==> src/rtl/mem_bist_pkg.sv <==
// Shared widths, FSM state encoding and the expected-pattern function for the memory BIST.
package mem_bist_pkg;

   localparam int unsigned ADDR_W = 5;
   localparam int unsigned DATA_W = 8;
   localparam int unsigned DEPTH  = 32;
   localparam int unsigned ERR_W  = 7;
   localparam int unsigned WAIT_W = 2;

   typedef enum logic [2:0] {
      IDLE,
      WRITE,
      READ,
      WAIT,
      DONE
   } bist_state_t;

   // Pattern for one address; inv selects the complemented polarity.
   function automatic logic [DATA_W-1:0] exp_data(input logic [ADDR_W-1:0] addr,
                                                  input logic [DATA_W-1:0] seed,
                                                  input logic              inv);
      return DATA_W'(addr) ^ seed ^ {DATA_W{inv}};
   endfunction

endpackage

==> src/rtl/mem_bist_addr_cnt.sv <==
// Address counter with last-address flag, plus the read-latency wait down-counter.
module mem_bist_addr_cnt
   import mem_bist_pkg::*;
#(
   parameter int unsigned READ_LAT = 1
) (
   input  logic              clk,
   input  logic              rst_n,
   input  logic              clr_i,
   input  logic              inc_i,
   input  logic              wload_i,
   input  logic              wdec_i,
   output logic [ADDR_W-1:0] cnt_o,
   output logic              last_c,
   output logic              wzero_c
);

   logic [ADDR_W-1:0] cnt_q, cnt_d;
   logic [WAIT_W-1:0] wcnt_q, wcnt_d;

   always_comb begin
      cnt_d  = cnt_q;
      wcnt_d = wcnt_q;
      if (clr_i) begin
         cnt_d = '0;
      end else if (inc_i) begin
         cnt_d = cnt_q + ADDR_W'(1);
      end
      if (wload_i) begin
         wcnt_d = WAIT_W'(READ_LAT - 1);
      end else if (wdec_i && (wcnt_q != '0)) begin
         wcnt_d = wcnt_q - WAIT_W'(1);
      end
   end

   always_ff @(posedge clk) begin
      if (!rst_n) begin
         cnt_q  <= '0;
         wcnt_q <= '0;
      end else begin
         cnt_q  <= cnt_d;
         wcnt_q <= wcnt_d;
      end
   end

   assign cnt_o   = cnt_q;
   assign last_c  = (cnt_q == ADDR_W'(DEPTH - 1));
   assign wzero_c = (wcnt_q == '0);

endmodule

==> src/rtl/mem_bist_ctrl.sv <==
// Memory BIST master for the 32x8 memory: write pattern, read back, compare, report.
// Define MEM_BIST_INV_PASS_EN to add a second write/read pass with the complemented pattern.
module mem_bist_ctrl
   import mem_bist_pkg::*;
#(
   parameter logic [DATA_W-1:0] SEED     = 8'hA5,
   parameter int unsigned       READ_LAT = 1
) (
   input  logic              clk,
   input  logic              rst_n,
   input  logic              start,
   output logic              busy,
   output logic              done,
   output logic              pass,
   output logic [ERR_W-1:0]  err_count,
   output logic [ADDR_W-1:0] fail_addr,
   output logic [DATA_W-1:0] fail_data,
   output logic [ADDR_W-1:0] addr,
   output logic [DATA_W-1:0] data_in,
   output logic              read,
   output logic              write,
   input  logic [DATA_W-1:0] data_out
);

   bist_state_t       state_q, state_d;
   logic              busy_q, busy_d;
   logic              done_q, done_d;
   logic              pass_q, pass_d;
   logic [ERR_W-1:0]  err_q, err_d;
   logic [ADDR_W-1:0] fail_addr_q, fail_addr_d;
   logic [DATA_W-1:0] fail_data_q, fail_data_d;
   logic [DATA_W-1:0] data_in_q, data_in_d;
   logic              read_q, read_d;
   logic              write_q, write_d;
   logic              mism;
   logic              inv_cur;

   logic              cnt_clr, cnt_inc, w_load, w_dec;
   logic [ADDR_W-1:0] cnt;
   logic              cnt_last, w_zero;

`ifdef MEM_BIST_INV_PASS_EN
   logic inv_q, inv_d;
   assign inv_cur = inv_q;
`else
   assign inv_cur = 1'b0;
`endif

   mem_bist_addr_cnt #(
      .READ_LAT (READ_LAT)
   ) u_cnt (
      .clk     (clk),
      .rst_n   (rst_n),
      .clr_i   (cnt_clr),
      .inc_i   (cnt_inc),
      .wload_i (w_load),
      .wdec_i  (w_dec),
      .cnt_o   (cnt),
      .last_c  (cnt_last),
      .wzero_c (w_zero)
   );

   // Next state plus next value of every registered output.
   always_comb begin
      state_d     = state_q;
      busy_d      = busy_q;
      done_d      = done_q;
      pass_d      = pass_q;
      err_d       = err_q;
      fail_addr_d = fail_addr_q;
      fail_data_d = fail_data_q;
      data_in_d   = data_in_q;
      read_d      = 1'b0;
      write_d     = 1'b0;
      cnt_clr     = 1'b0;
      cnt_inc     = 1'b0;
      w_load      = 1'b0;
      w_dec       = 1'b0;
      mism        = 1'b0;
`ifdef MEM_BIST_INV_PASS_EN
      inv_d       = inv_q;
`endif

      case (state_q)
         // DONE also accepts start so a held request is never lost.
         IDLE, DONE: begin
            if (state_q == DONE) begin
               state_d = IDLE;
            end
            if (start) begin
               state_d     = WRITE;
               busy_d      = 1'b1;
               done_d      = 1'b0;
               pass_d      = 1'b0;
               err_d       = '0;
               fail_addr_d = '0;
               fail_data_d = '0;
               cnt_clr     = 1'b1;
               write_d     = 1'b1;
               data_in_d   = exp_data('0, SEED, 1'b0);
`ifdef MEM_BIST_INV_PASS_EN
               inv_d       = 1'b0;
`endif
            end
         end
         WRITE: begin
            if (cnt_last) begin
               state_d = READ;
               cnt_clr = 1'b1;
               read_d  = 1'b1;
            end else begin
               cnt_inc   = 1'b1;
               write_d   = 1'b1;
               data_in_d = exp_data(cnt + ADDR_W'(1), SEED, inv_cur);
            end
         end
         READ: begin
            state_d = WAIT;
            w_load  = 1'b1;
         end
         WAIT: begin
            if (w_zero) begin
               mism = (data_out != exp_data(cnt, SEED, inv_cur));
               if (mism) begin
                  err_d = err_q + ERR_W'(1);
                  if (err_q == '0) begin
                     fail_addr_d = cnt;
                     fail_data_d = data_out;
                  end
               end
               if (!cnt_last) begin
                  state_d = READ;
                  cnt_inc = 1'b1;
                  read_d  = 1'b1;
               end
`ifdef MEM_BIST_INV_PASS_EN
               else if (!inv_q) begin
                  state_d   = WRITE;
                  cnt_clr   = 1'b1;
                  inv_d     = 1'b1;
                  write_d   = 1'b1;
                  data_in_d = exp_data('0, SEED, 1'b1);
               end
`endif
               else begin
                  state_d = DONE;
                  busy_d  = 1'b0;
                  done_d  = 1'b1;
                  pass_d  = (err_d == '0);
               end
            end else begin
               w_dec = 1'b1;
            end
         end
         default: begin
            state_d = IDLE;
         end
      endcase
   end

   always_ff @(posedge clk) begin
      if (!rst_n) begin
         state_q     <= IDLE;
         busy_q      <= 1'b0;
         done_q      <= 1'b0;
         pass_q      <= 1'b0;
         err_q       <= '0;
         fail_addr_q <= '0;
         fail_data_q <= '0;
         data_in_q   <= '0;
         read_q      <= 1'b0;
         write_q     <= 1'b0;
`ifdef MEM_BIST_INV_PASS_EN
         inv_q       <= 1'b0;
`endif
      end else begin
         state_q     <= state_d;
         busy_q      <= busy_d;
         done_q      <= done_d;
         pass_q      <= pass_d;
         err_q       <= err_d;
         fail_addr_q <= fail_addr_d;
         fail_data_q <= fail_data_d;
         data_in_q   <= data_in_d;
         read_q      <= read_d;
         write_q     <= write_d;
`ifdef MEM_BIST_INV_PASS_EN
         inv_q       <= inv_d;
`endif
      end
   end

   assign busy      = busy_q;
   assign done      = done_q;
   assign pass      = pass_q;
   assign err_count = err_q;
   assign fail_addr = fail_addr_q;
   assign fail_data = fail_data_q;
   assign addr      = cnt;
   assign data_in   = data_in_q;
   assign read      = read_q;
   assign write     = write_q;

endmodule

==> config.mk <==
export PLATFORM = ihp-sg13g2
export DESIGN_NAME = mem_bist_ctrl
export DESIGN_NICKNAME = d
export VERILOG_FILES = /design/src/rtl/mem_bist_pkg.sv /design/src/rtl/mem_bist_addr_cnt.sv /design/src/rtl/mem_bist_ctrl.sv
export SDC_FILE = /design/constraint.sdc
export NUM_CORES = 1
export LEC_CHECK = 0
export ABC_AREA = 1
export BUFFER_PORTS_ARGS = -buffer_cell sg13g2_buf_2
export CAP_MARGIN = 20
export CORE_ASPECT_RATIO = 0.75
export CORE_MARGIN = 24
export CORE_UTILIZATION = 50
export CTS_BUF_LIST = sg13g2_buf_16
export CTS_CLUSTER_DIAMETER = 120
export CTS_CLUSTER_SIZE = 6
export DETAILED_ROUTE_END_ITERATION = 10
export PLACE_DENSITY_LB_ADDON = 0.12
export SLEW_MARGIN = 0
export SYNTH_ARGS = -nofsm -noshare
export SYNTH_HDL_FRONTEND = slang
export SYNTH_SLANG_ARGS = --single-unit
==> constraint.sdc <==
create_clock -name clk -period 1.7 [get_ports clk]
set_input_delay 0.255 -clock clk [delete_from_list [all_inputs] [get_ports clk]]
set_output_delay 0.255 -clock clk [all_outputs]
set_load 0.05 [all_outputs]
* Word-level counts from Yosys, hierarchy flattened
Cells that the tools add are included.
** Word-level totals
- Flip-flop bits (word level) :: 43
- Output and inout port bits :: 38
- Logic and storage cells :: 95
** Cells by class
- Bitwise operators :: 3
- Reduce and logical (&&, ||, !) cells :: 16
- Equal/unequal tests :: 14
- Multiplexer cells :: 47
- $add $sub $neg :: 3
** Operator list (count)
- $mux W8 :: 6
- $mux W7 :: 5
- $pmux W8 S2 :: 2
- $mux W5 :: 4
- $mux W1 :: 15
- $mux W3 :: 5
- $logic_not A7 Y1 :: 2
- $pmux W1 S2 :: 7
- $pmux W7 S2 :: 1
- $ne A2 B2 Y1 const B :: 6
- $pmux W3 S4 :: 1
- $pmux W5 S2 :: 1
- $reduce_and A3 Y1 :: 3
- $ne A8 B8 Y1 :: 1
- $not A2 Y4 :: 2
- $add A7 B1 Y7 const B :: 1
- $eq A3 B2 Y1 const B :: 2
- $reduce_bool A2 Y1 :: 3
- $reduce_or A2 Y1 :: 3
- $add A5 B1 Y5 const B :: 1
- $eq A5 B5 Y1 const B :: 1
- $reduce_and A5 Y1 :: 1
- $reduce_and A4 Y1 :: 1
- $eq A3 B1 Y1 const B :: 1
- 8 further kinds :: 8

* Logic depth before layout (Yosys ltp)
Gate-level depths: netlist of the first run.
- Word-level depth :: 9
- Gate-level depth with buffers :: 15
- Depth with buffers taken out :: 14

* Cells and area by module
A second synthesis of the first run with hierarchy kept.
** Unflattened totals
- Cells, all modules :: 271
- Area, all modules :: 3888.2 µm²
** By module, submodules not included
- mem_bist_ctrl :: area an instance 3258.6 µm², times used 1, cells an instance 229
- mem_bist_addr_cnt :: area an instance 629.6 µm², times used 1, cells an instance 42

* Least setup slack after synthesis of the first run
Ideal clock, no wire load.
- Path type :: register -> register
- Start :: register u_cnt.cnt_q[0], in the netlist u_cnt.cnt_o[0]
- End :: register pass_q, in the netlist pass
- Stages on the path, launching flop included :: 14
- Arrival :: 1.307 ns
- Slack :: 0.266 ns
- Required time :: 1.574 ns
- Cells stage by stage :: dfrbpq_1 -> buf_8 -> nand3_1 -> nor2_2 -> nand2_2 -> inv_1 -> nand3_1 -> nor2_1 -> nand2_1 -> nor2_1 -> nand2_1 -> nor2_1 -> nand3_1 -> a21oi_1
** On the way
- Longest elaborated chain between the ends :: 9
** Ends and longest elaborated chain
- start, declared :: RTL line mem_bist_addr_cnt.sv:18 : logic [ADDR_W-1:0] cnt_q, cnt_d;
- start signal, assigned :: RTL line mem_bist_addr_cnt.sv:41 : cnt_q <= cnt_d;
- $not A2 Y4 (no line)
- $ne A8 B8 Y1 :: RTL line mem_bist_ctrl.sv:123 : mism = (data_out != exp_data(cnt, SEED, inv_cur));
- $mux W7 :: RTL line mem_bist_ctrl.sv:124 : if (mism) begin
- $mux W7 :: RTL line mem_bist_ctrl.sv:122 : if (w_zero) begin
- $mux W7 :: RTL line mem_bist_ctrl.sv:84 : case (state_q)
- $logic_not A7 Y1 :: RTL line mem_bist_ctrl.sv:149 : pass_d = (err_d == '0);
- $mux W1 :: RTL line mem_bist_ctrl.sv:131 : if (!cnt_last) begin
- $mux W1 :: RTL line mem_bist_ctrl.sv:122
- $pmux W1 S2 :: RTL line mem_bist_ctrl.sv:84
- end signal, assigned :: RTL line mem_bist_ctrl.sv:180 : pass_q <= pass_d;
- end, declared :: RTL line mem_bist_ctrl.sv:28 : logic pass_q, pass_d;
Parallel ways exist; a longest one is shown, timed or not. The select of a mux whose other input is x is not followed.
A chain may end at the register's enable or synchronous reset.

* Worst setup path after layout of the first run
- Start :: register u_cnt.cnt_q[1], in the netlist u_cnt.cnt_o[1]
- End :: register pass_q, in the netlist pass
** On the way
- Longest elaborated chain between the ends :: 8
** Ends and longest elaborated chain (RTL line)
- $ne A8 B8 Y1 :: mem_bist_ctrl.sv:123
- $mux W7 :: mem_bist_ctrl.sv:124
- $mux W7 :: mem_bist_ctrl.sv:122
- $mux W7 :: mem_bist_ctrl.sv:84
- $logic_not A7 Y1 :: mem_bist_ctrl.sv:149
- $mux W1 :: mem_bist_ctrl.sv:131
- $mux W1 :: mem_bist_ctrl.sv:122
- $pmux W1 S2 :: mem_bist_ctrl.sv:84
Parallel ways exist; a longest one is shown, timed or not. The select of a mux whose other input is x is not followed.

==> results.cfg, run 1 <==
[run_status]
status = complete, no violations

[clocking]
clkLatencyLatePin_ps = 160
cts.htree.levels = 3
cts_buffers = 9
clock_path_buffers = 2
numClockSinks = 41
cts_tree = built
root_buffer = buf_16
clkTransAtPathRegs_ps = 20

[timing]
drv_fanout = 0
drv_slew = 0
fin_worst_skew_ps = 3.05
rsz0062_at_grt = false
finalCritPeriodShare = 0.891
setup_viol = 0
timing.fmax_mhz = 660
final.setup.tns_ps = 0
fin_crit_ps = 1520
timing.hold.ws_ps = 268
worst_slew_pin_slew_ps = 335
maxSlewHeadroom = 0.866
hold_viol = 0

[floorplanning]
coreArea_um2 = 7240
taps = 0
die_w_um = 149
start_util = 0.531
fp-row-count = 19
ios = 49
die_height_um = 124
die_area_um2 = 18500

[power_and_ir_drop]
power_frac_seq = 0.467
leakage_nw = 167
p_per_area_nw_per_um2 = 653
internal_power_mw = 2.43
ir_worst_vdd_uv = 10700
clkPwrFrac = 0.332
share_comb_of_total_power = 0.201
switching_share = 0.258
switchingPower_mw = 0.847
p_total_mw = 3.28

[synth]
synth_area_leaders = dfrbpq_1 52%, nand2_1 9.6%, a21oi_1 8.7%
yosysUniqueCellTypes = 26
synth_area_leader_cell = dfrbpq_1
yosysTopAreaCellShare = 0.523
yosysWarnings = 1
synthMostInstantiatedCell = nand2_1
avgSynthCellArea_um2 = 14.6
synth_top_flop_cell = dfrbpq_1
synthCells = 263
synth_seq_cells = 41
synth_seq_area_share = 0.523
syn_area_um2 = 3840
synth_top_cells_by_count = 51 x nand2_1, 41 x dfrbpq_1, 37 x a21oi_1, 29 x nor2_1, 28 x inv_1

[routing]
detail-route-antenna-nets = 0
dr.pass1.iters = 4
routedWlPerCell_um = 20.8
num_vias = 1945
wirelength_um = 7690
vias_per_cell = 5.26
drtIter0Drc = 74
drc = 0

[grt]
grt.total_usage = 0.0591
grt_overflow = 0
grt_start_max_net_pins = 9
grt_pass1_vias = 2019
grt_pass1_wl_um = 12200
antenna_found_initial = 0

[worst_setup_path]
critPathTopFamily = simple AND/OR/NAND/NOR gates
path_depth = 12
crit_slowest_cell = dfrbpq_1
path_class = flop to flop
crit_end = pass
cp_max_fo = 7
crit_chain = nand3_1 -> nor2_2 -> nand2_2 -> inv_1 -> nand3_1 -> nor2_1 -> nand2_1 -> nor2_1 -> nand2_1 -> nor2_1 -> nand3_1 -> a21oi_1
r2r-start = u_cnt.cnt_o[1]
start_kind = flop
critPathArrivalTime_ps = 1540
rr_worst_depth = 12
cp-startpoint = u_cnt.cnt_o[1]
crit_required_ps = 1730
critPathMaxStageDelay_ps = 250
r2r_slack_ps = 180
crit_buf_inv = 1
r2r-end = pass
end_kind = flop

[final_layout]
drive_gt1_frac = 0.176
final_util = 0.693
nets = 376
instances_no_fill = 370
diodes = 0
syn_to_final_growth_pct = 30.7

[flow_run]
max_cap_viol_count = 0

[placed_design]
numPortBuffers = 47
place_hpwl_um = 6280
gp_congestion = 0.520
place_inst = 353

[min_path]
hp-class = flop to flop
[power groups by stage]
stage	Combinational [mW]	Clock (mW)	Sequential, mW
after floorplan	0.306	0	1.70
after global placement	0.654	0	1.54
after detailed placement	0.659	0	1.54
after CTS	0.664	1.10	1.53
after global routing	0.728	1.15	1.54
final	0.660	1.09	1.53
[state kept, by name, summed over array words and instances, names as in the netlist, 2 cells and up]
register      count
data_in           6
err_count         7
fail_addr         5
fail_data         8
state_q           3
u_cnt.cnt_o       5
u_cnt.wcnt_q      2
[metrics by stage]
stage / worst slack, ps / area [um2]
final: 185 / 5020
after global routing: 1.26 / 5020
after CTS: 171 / 5010
after detailed placement: 162 / 4560
after global placement: 190 / 4560
after floorplan: 266 / 4130
[layer usage]
layer / GRT usage / wire length, um / up-vias
Metal1: - / - / 1060
Metal2: 0.137 / 3870 / 854
Metal3: 0.102 / 3610 / 31
Metal4: 0 / 207 / 0
Metal5: 0 / 0 / -
[layout make-up]
class                   instances  area, um2
clock inverters                 7       38.1
tie cells                      42        305
fillers                       368       2220
multi-input cells             179       1550
clock buffers                   9        408
repair buffers                 60        528
inverters                      32        181
flip-flops and latches         41       2010
[logic make-up (layout without fill, tap and decap cells)]
logic type,Yosys count,count (layout),share of synthesized area
AOI/OAI and AO/OA,46,46,0.111
xor gates and xnor gates,5,5,0.0189
buffers and inverters,41,108,0.0694
DFF,41,41,0.523
other,2,42,0.00378
and+or+nand+nor,128,128,0.274
[worst min path at each step]
stage	start	slack (ps)	depth (start not counted)	end
finish	u_cnt.wcnt_q[1]	270	2	u_cnt.wcnt_q[1]
global placement	u_cnt.wcnt_q[1]	270	2	u_cnt.wcnt_q[1]
floorplan	u_cnt.wcnt_q[1]	250	2	u_cnt.wcnt_q[1]
CTS	u_cnt.wcnt_q[1]	270	2	u_cnt.wcnt_q[1]
detailed placement	u_cnt.wcnt_q[1]	260	2	u_cnt.wcnt_q[1]
global route	u_cnt.wcnt_q[1]	280	2	u_cnt.wcnt_q[1]
[worst reg2reg max path, stage by stage, from the launching register on]
cell	delay [ps]
dfrbpq_1	250
nand3_1	190
nor2_2	110
nand2_2	80
inv_1	80
nand3_1	140
nor2_1	90
nand2_1	60
nor2_1	70
nand2_1	60
nor2_1	70
nand3_1	100
a21oi_1	90
[placed cells by master, fill, tap and decap left out, types with 2 or more instances in the layout]
cell type	instances
buf_2	47
buf_16	9
inv_2	4
nand2_1	51
tiehi	41
buf_1	12
o21ai_1	6
nand4_1	3
nor3_2	2
xnor2_1	4
a21o_1	2
dfrbpq_1	41
nor4_1	5
a21oi_1	37
nor2_1	29
inv_1	35
nand2b_1	5
nor3_1	14
nand3_1	15
[what timing repair did]
action	CTS	global route
setup buffers	0	1
resized for setup	0	0
endpoints found under the setup margin	0	11
hold buffers	0	0
No activity file was read; power rests on OpenSTA's default activity.
==> run 2, diff against run 1 <==
--- a/config.mk
+++ b/config.mk
@@ -6,6 +6,7 @@
 export NUM_CORES = 1
 export LEC_CHECK = 0
 export ABC_AREA = 1
+export ABC_CLOCK_PERIOD_IN_PS = 1700
 export BUFFER_PORTS_ARGS = -buffer_cell sg13g2_buf_2
 export CAP_MARGIN = 20
 export CORE_ASPECT_RATIO = 0.75
@@ -16,6 +17,7 @@
 export CTS_CLUSTER_SIZE = 6
 export DETAILED_ROUTE_END_ITERATION = 10
 export PLACE_DENSITY_LB_ADDON = 0.12
+export REMOVE_ABC_BUFFERS = 1
 export SLEW_MARGIN = 0
 export SYNTH_ARGS = -nofsm -noshare
 export SYNTH_HDL_FRONTEND = slang
==> results.cfg, run 2 (same netlist as run 1, synthesis figures left out) <==
[grt]
grt_pass1_vias = 1943
grt_overflow = 0
grt.total_usage = 0.0574
antenna_found_initial = 0
grt_start_max_net_pins = 9
grt_pass1_wl_um = 11800

[floorplanning]
die_height_um = 124
die_area_um2 = 18500
fp-row-count = 19
coreArea_um2 = 7240
ios = 49
start_util = 0.531
die_w_um = 149
taps = 0

[power_and_ir_drop]
ir_worst_vdd_uv = 8550
share_comb_of_total_power = 0.199
p_per_area_nw_per_um2 = 654
power_frac_seq = 0.467
switching_share = 0.259
internal_power_mw = 2.43
leakage_nw = 167
clkPwrFrac = 0.334
switchingPower_mw = 0.852

[clocking]
numClockSinks = 41
hold_buffers = 0
cts.repair.resized = 0
cts_buffers = 9
cts.htree.levels = 3
clkTransAtPathRegs_ps = 20
cts_tree = built
root_buffer = buf_16
clkLatencyLatePin_ps = 160
cts_setup_buffers = 0
clock_path_buffers = 2

[routing]
vias_per_cell = 5.30
detail-route-antenna-nets = 0
num_vias = 1968
wirelength_um = 7530
dr.pass1.iters = 4
drc = 0
drtIter0Drc = 118
routedWlPerCell_um = 20.3

[flow_run]
max_cap_viol_count = 0

[timing]
rsz0062_at_grt = false
fin_worst_skew_ps = 2.12
drv_fanout = 0
worst_slew_pin_slew_ps = 354
finalCritPeriodShare = 0.904
setup_viol = 0
final.setup.tns_ps = 0
timing.fmax_mhz = 651
fin_crit_ps = 1540
maxSlewHeadroom = 0.859
drv_slew = 0
hold_viol = 0

[min_path]
hp-class = flop to flop

[worst_setup_path]
cp_max_fo = 7
path_class = flop to flop
crit_required_ps = 1730
critPathArrivalTime_ps = 1570
start_kind = flop
end_kind = flop

[placed_design]
gp_congestion = 0.541
place_inst = 353
numPortBuffers = 47
place_hpwl_um = 5990

[final_layout]
multi_input_area_um2 = 1550
layout_common_cells = 51 x nand2_1, 47 x buf_2, 41 x dfrbpq_1, 41 x tiehi, 37 x a21oi_1
final_common_cell = nand2_1
syn_to_final_growth_pct = 30.7
seqCellArea_um2 = 2010
diodes = 0
drive_gt1_frac = 0.173
nFillCells = 360
largest_reg_flops = 8
instances_no_fill = 371
nets = 377

[run_status]
status = complete, no violations
-- run 2: changes by cell type in the layout (fill, tap and decap cells not counted), sizes merged --
cell	delta
buf	+1
-- run 2: area by class of cell --
class / count / area share
flip-flops and latches: 41 / 0.400
multi-input cells: 179 / 0.309
repair buffers: 61 / 0.105
clock buffers: 9 / 0.0813
tie cells: 42 / 0.0607
inverters: 32 / 0.0361
clock inverters: 7 / 0.00759
-- run 2: power by group through the flow --
stage          logic, mW  clock network (mW)  registers [mW]
4_1_cts            0.659                1.11            1.53
3_5_place_dp       0.655                   0            1.54
3_3_place_gp       0.653                   0            1.54
6_report           0.655                1.10            1.53
2_1_floorplan      0.265                   0            1.72
5_1_grt            0.716                1.15            1.55
-- run 2: through the flow --
step,hold WS (ps),area [um2],utilization,total power [mW],setup WS [ps]
2_1_floorplan,252,4050,-,1.98,242
3_3_place_gp,264,4560,0.630,2.20,169
3_5_place_dp,273,4560,0.630,2.20,148
4_1_cts,284,5010,0.691,3.31,174
5_1_grt,283,5020,0.693,3.41,1.53
6_report,277,5020,0.693,3.28,164
-- run 2: path summary, 6_finish.rpt --
path / start / to / slack, ps / cells past startpoint
min: u_cnt.wcnt_q[1] / u_cnt.wcnt_q[1] / 280 / 2
max: u_cnt.cnt_o[1] / pass / 160 / 15
max reg2reg: u_cnt.cnt_o[1] / pass / 160 / 15
min reg2reg: u_cnt.wcnt_q[1] / u_cnt.wcnt_q[1] / 280 / 2
-- run 2: metal layers --
| metal | global-route usage | wire (um) | vias up |
|---|---|---|---|
| Metal1 | - | - | 1062 |
| Metal5 | 0 | 0 | - |
| Metal4 | 0 | 204 | 0 |
| Metal2 | 0.136 | 3730 | 867 |
| Metal3 | 0.0974 | 3600 | 39 |
-- run 2: critical path, stage by stage (launching register included) --
cell	delay [ps]
dfrbpq_1	260
inv_1	80
nand2_1	40
nand2_1	50
nor2_1	90
nand3_1	170
buf_1	130
nand2_1	40
nand2_1	70
nor2_1	80
nand2_1	60
nor2_1	60
nand2_1	60
nor2_1	70
nand3_1	90
a21oi_1	70
==> run 3, diff against run 2 <==
--- a/config.mk
+++ b/config.mk
@@ -9,9 +9,11 @@
 export ABC_CLOCK_PERIOD_IN_PS = 1700
 export BUFFER_PORTS_ARGS = -buffer_cell sg13g2_buf_2
 export CAP_MARGIN = 20
+export CELL_PAD_IN_SITES_DETAIL_PLACEMENT = 1
+export CELL_PAD_IN_SITES_GLOBAL_PLACEMENT = 2
 export CORE_ASPECT_RATIO = 0.75
 export CORE_MARGIN = 24
-export CORE_UTILIZATION = 50
+export CORE_UTILIZATION = 34
 export CTS_BUF_LIST = sg13g2_buf_16
 export CTS_CLUSTER_DIAMETER = 120
 export CTS_CLUSTER_SIZE = 6
==> results.cfg, run 3 (same netlist as run 1, synthesis figures left out) <==
[floorplanning]
fp-row-count = 23
ios = 49
start_util = 0.361
die_w_um = 171
taps = 0
die_area_um2 = 23900
coreArea_um2 = 10600
die_height_um = 140

[routing]
drc = 0
drtIter0Drc = 101
routedWlPerCell_um = 22.9
dr.pass1.iters = 4
detail-route-antenna-nets = 0
vias_per_cell = 5.14
wirelength_um = 8510
num_vias = 1908

[timing]
fin_crit_ps = 1520
hold_viol = 0
final.setup.tns_ps = 0
setup_viol = 0
timing.hold.ws_ps = 271
drv_fanout = 0
drv_slew = 0
maxSlewHeadroom = 0.859
finalCritPeriodShare = 0.892
timing.fmax_mhz = 660
worst_slew_pin_slew_ps = 352
fin_ws_ps = 184
fin_worst_skew_ps = 2.71

[final_layout]
diodes = 0
drive_gt1_frac = 0.189
multi_input_area_um2 = 1550
nFillCells = 775
layout_common_cells = 50 x nand2_1, 49 x buf_2, 41 x tiehi
largest_reg_flops = 8
seqCellArea_um2 = 2010
syn_to_final_growth_pct = 31.0
nets = 377
instances_no_fill = 371
design_area_um2 = 5030
final_common_cell = nand2_1
final_util = 0.473

[worst_setup_path]
crit_buf_inv = 1
crit_required_ps = 1730
crit_slowest_cell = dfrbpq_1
r2r_slack_ps = 180
r2r-end = pass
critPathMaxStageDelay_ps = 250
r2r-start = u_cnt.cnt_o[0]
rr_worst_depth = 12
path_class = flop to flop
start_kind = flop
critPathTopFamily = simple AND/OR/NAND/NOR gates
crit_chain = nand3_1 -> nor2_2 -> nand2_2 -> inv_1 -> nand3_1 -> nor2_1 -> nand2_1 -> nor2_1 -> nand2_1 -> nor2_1 -> nand3_1 -> a21oi_1
cp_max_fo = 6
critPathArrivalTime_ps = 1550
end_kind = flop

[power_and_ir_drop]
clkPwrFrac = 0.338
leakage_nw = 338
internal_power_mw = 2.44
share_comb_of_total_power = 0.199
p_per_area_nw_per_um2 = 660
switchingPower_mw = 0.881
p_total_mw = 3.32
switching_share = 0.265
power_frac_seq = 0.463
ir_worst_vdd_uv = 8280

[clocking]
numClockSinks = 41
clkLatencyLatePin_ps = 160
hold_buffers = 0
clock_path_buffers = 2
cts.htree.levels = 3
cts_tree = built
cts_buffers = 9
root_buffer = buf_16
clkTransAtPathRegs_ps = 20

[flow_run]
max_cap_viol_count = 0

[placed_design]
place_hpwl_um = 6880
pre_cts_ws_ps = 109
gp_congestion = 0.519
place_inst = 354
numPortBuffers = 47
post_dp_cell_area_um2 = 4570

[min_path]
hold_depth = 2
min_to = u_cnt.wcnt_q[1]
worstHoldStart = u_cnt.wcnt_q[1]
hp-class = flop to flop

[grt]
grt.total_usage = 0.0509
grt_pass1_vias = 2114
grt_start_max_net_pins = 9
antenna_found_initial = 0
grt_overflow = 0
grt_pass1_wl_um = 13500

[run_status]
status = complete, no violations
run 3: cell count changes in the layout (fill, tap and decap cells not counted):
cell / before / now
dfrbpq_1: 41 / 39
nand2_1: 51 / 50
buf_2: 47 / 49
dfrbpq_2: 0 / 2
buf_1: 14 / 12
inv_2: 4 / 5
nand2_2: 1 / 2
inv_1: 35 / 34
run 3: per-layer routing:
layer / GRT usage / vias to the layer above / wire length (um)
Metal1: - / 1061 / -
Metal2: 0.118 / 843 / 4390
Metal3: 0.0881 / 4 / 4090
Metal4: 0 / 0 / 25
Metal5: 0 / - / 0
run 3: how the worst max path moves through the flow:
stage,startpoint,endpoint,depth (start not counted)
floorplan,u_cnt.cnt_o[0],pass,12
global placement,data_out[6],pass,14
detailed placement,data_out[6],pass,14
CTS,u_cnt.cnt_o[3],pass,14
global route,u_cnt.cnt_o[3],pass,15
finish,u_cnt.cnt_o[0],pass,12
run 3: worst min-delay path, stage by stage, from the launching register on:
cell and delay, ps:
dfrbpq_1 170, nand2_1 40, a21oi_1 30
run 3: cell type report:
class,count,share of cell area
Multi-Input combinational cell,179,0.309
Tie cell,42,0.0606
Inverter,32,0.0364
Sequential cell,41,0.400
Timing Repair Buffer,61,0.106
Clock buffer,9,0.0811
Clock inverter,7,0.00757
run 3: power by group through the flow:
| stage | Clock (mW) | Combinational [mW] | Sequential, mW |
|---|---|---|---|
| 2_1_floorplan | 0 | 0.265 | 1.72 |
| 3_3_place_gp | 0 | 0.669 | 1.55 |
| 3_5_place_dp | 0 | 0.668 | 1.55 |
| 4_1_cts | 1.14 | 0.671 | 1.54 |
| 5_1_grt | 1.18 | 0.739 | 1.55 |
| 6_report | 1.12 | 0.661 | 1.54 |
run 3: what timing repair did:
action,in CTS,in global routing
setup buffers,0,1
hold endpoints to repair,0,0
setup endpoints to repair,0,7
gates resized for setup,0,4
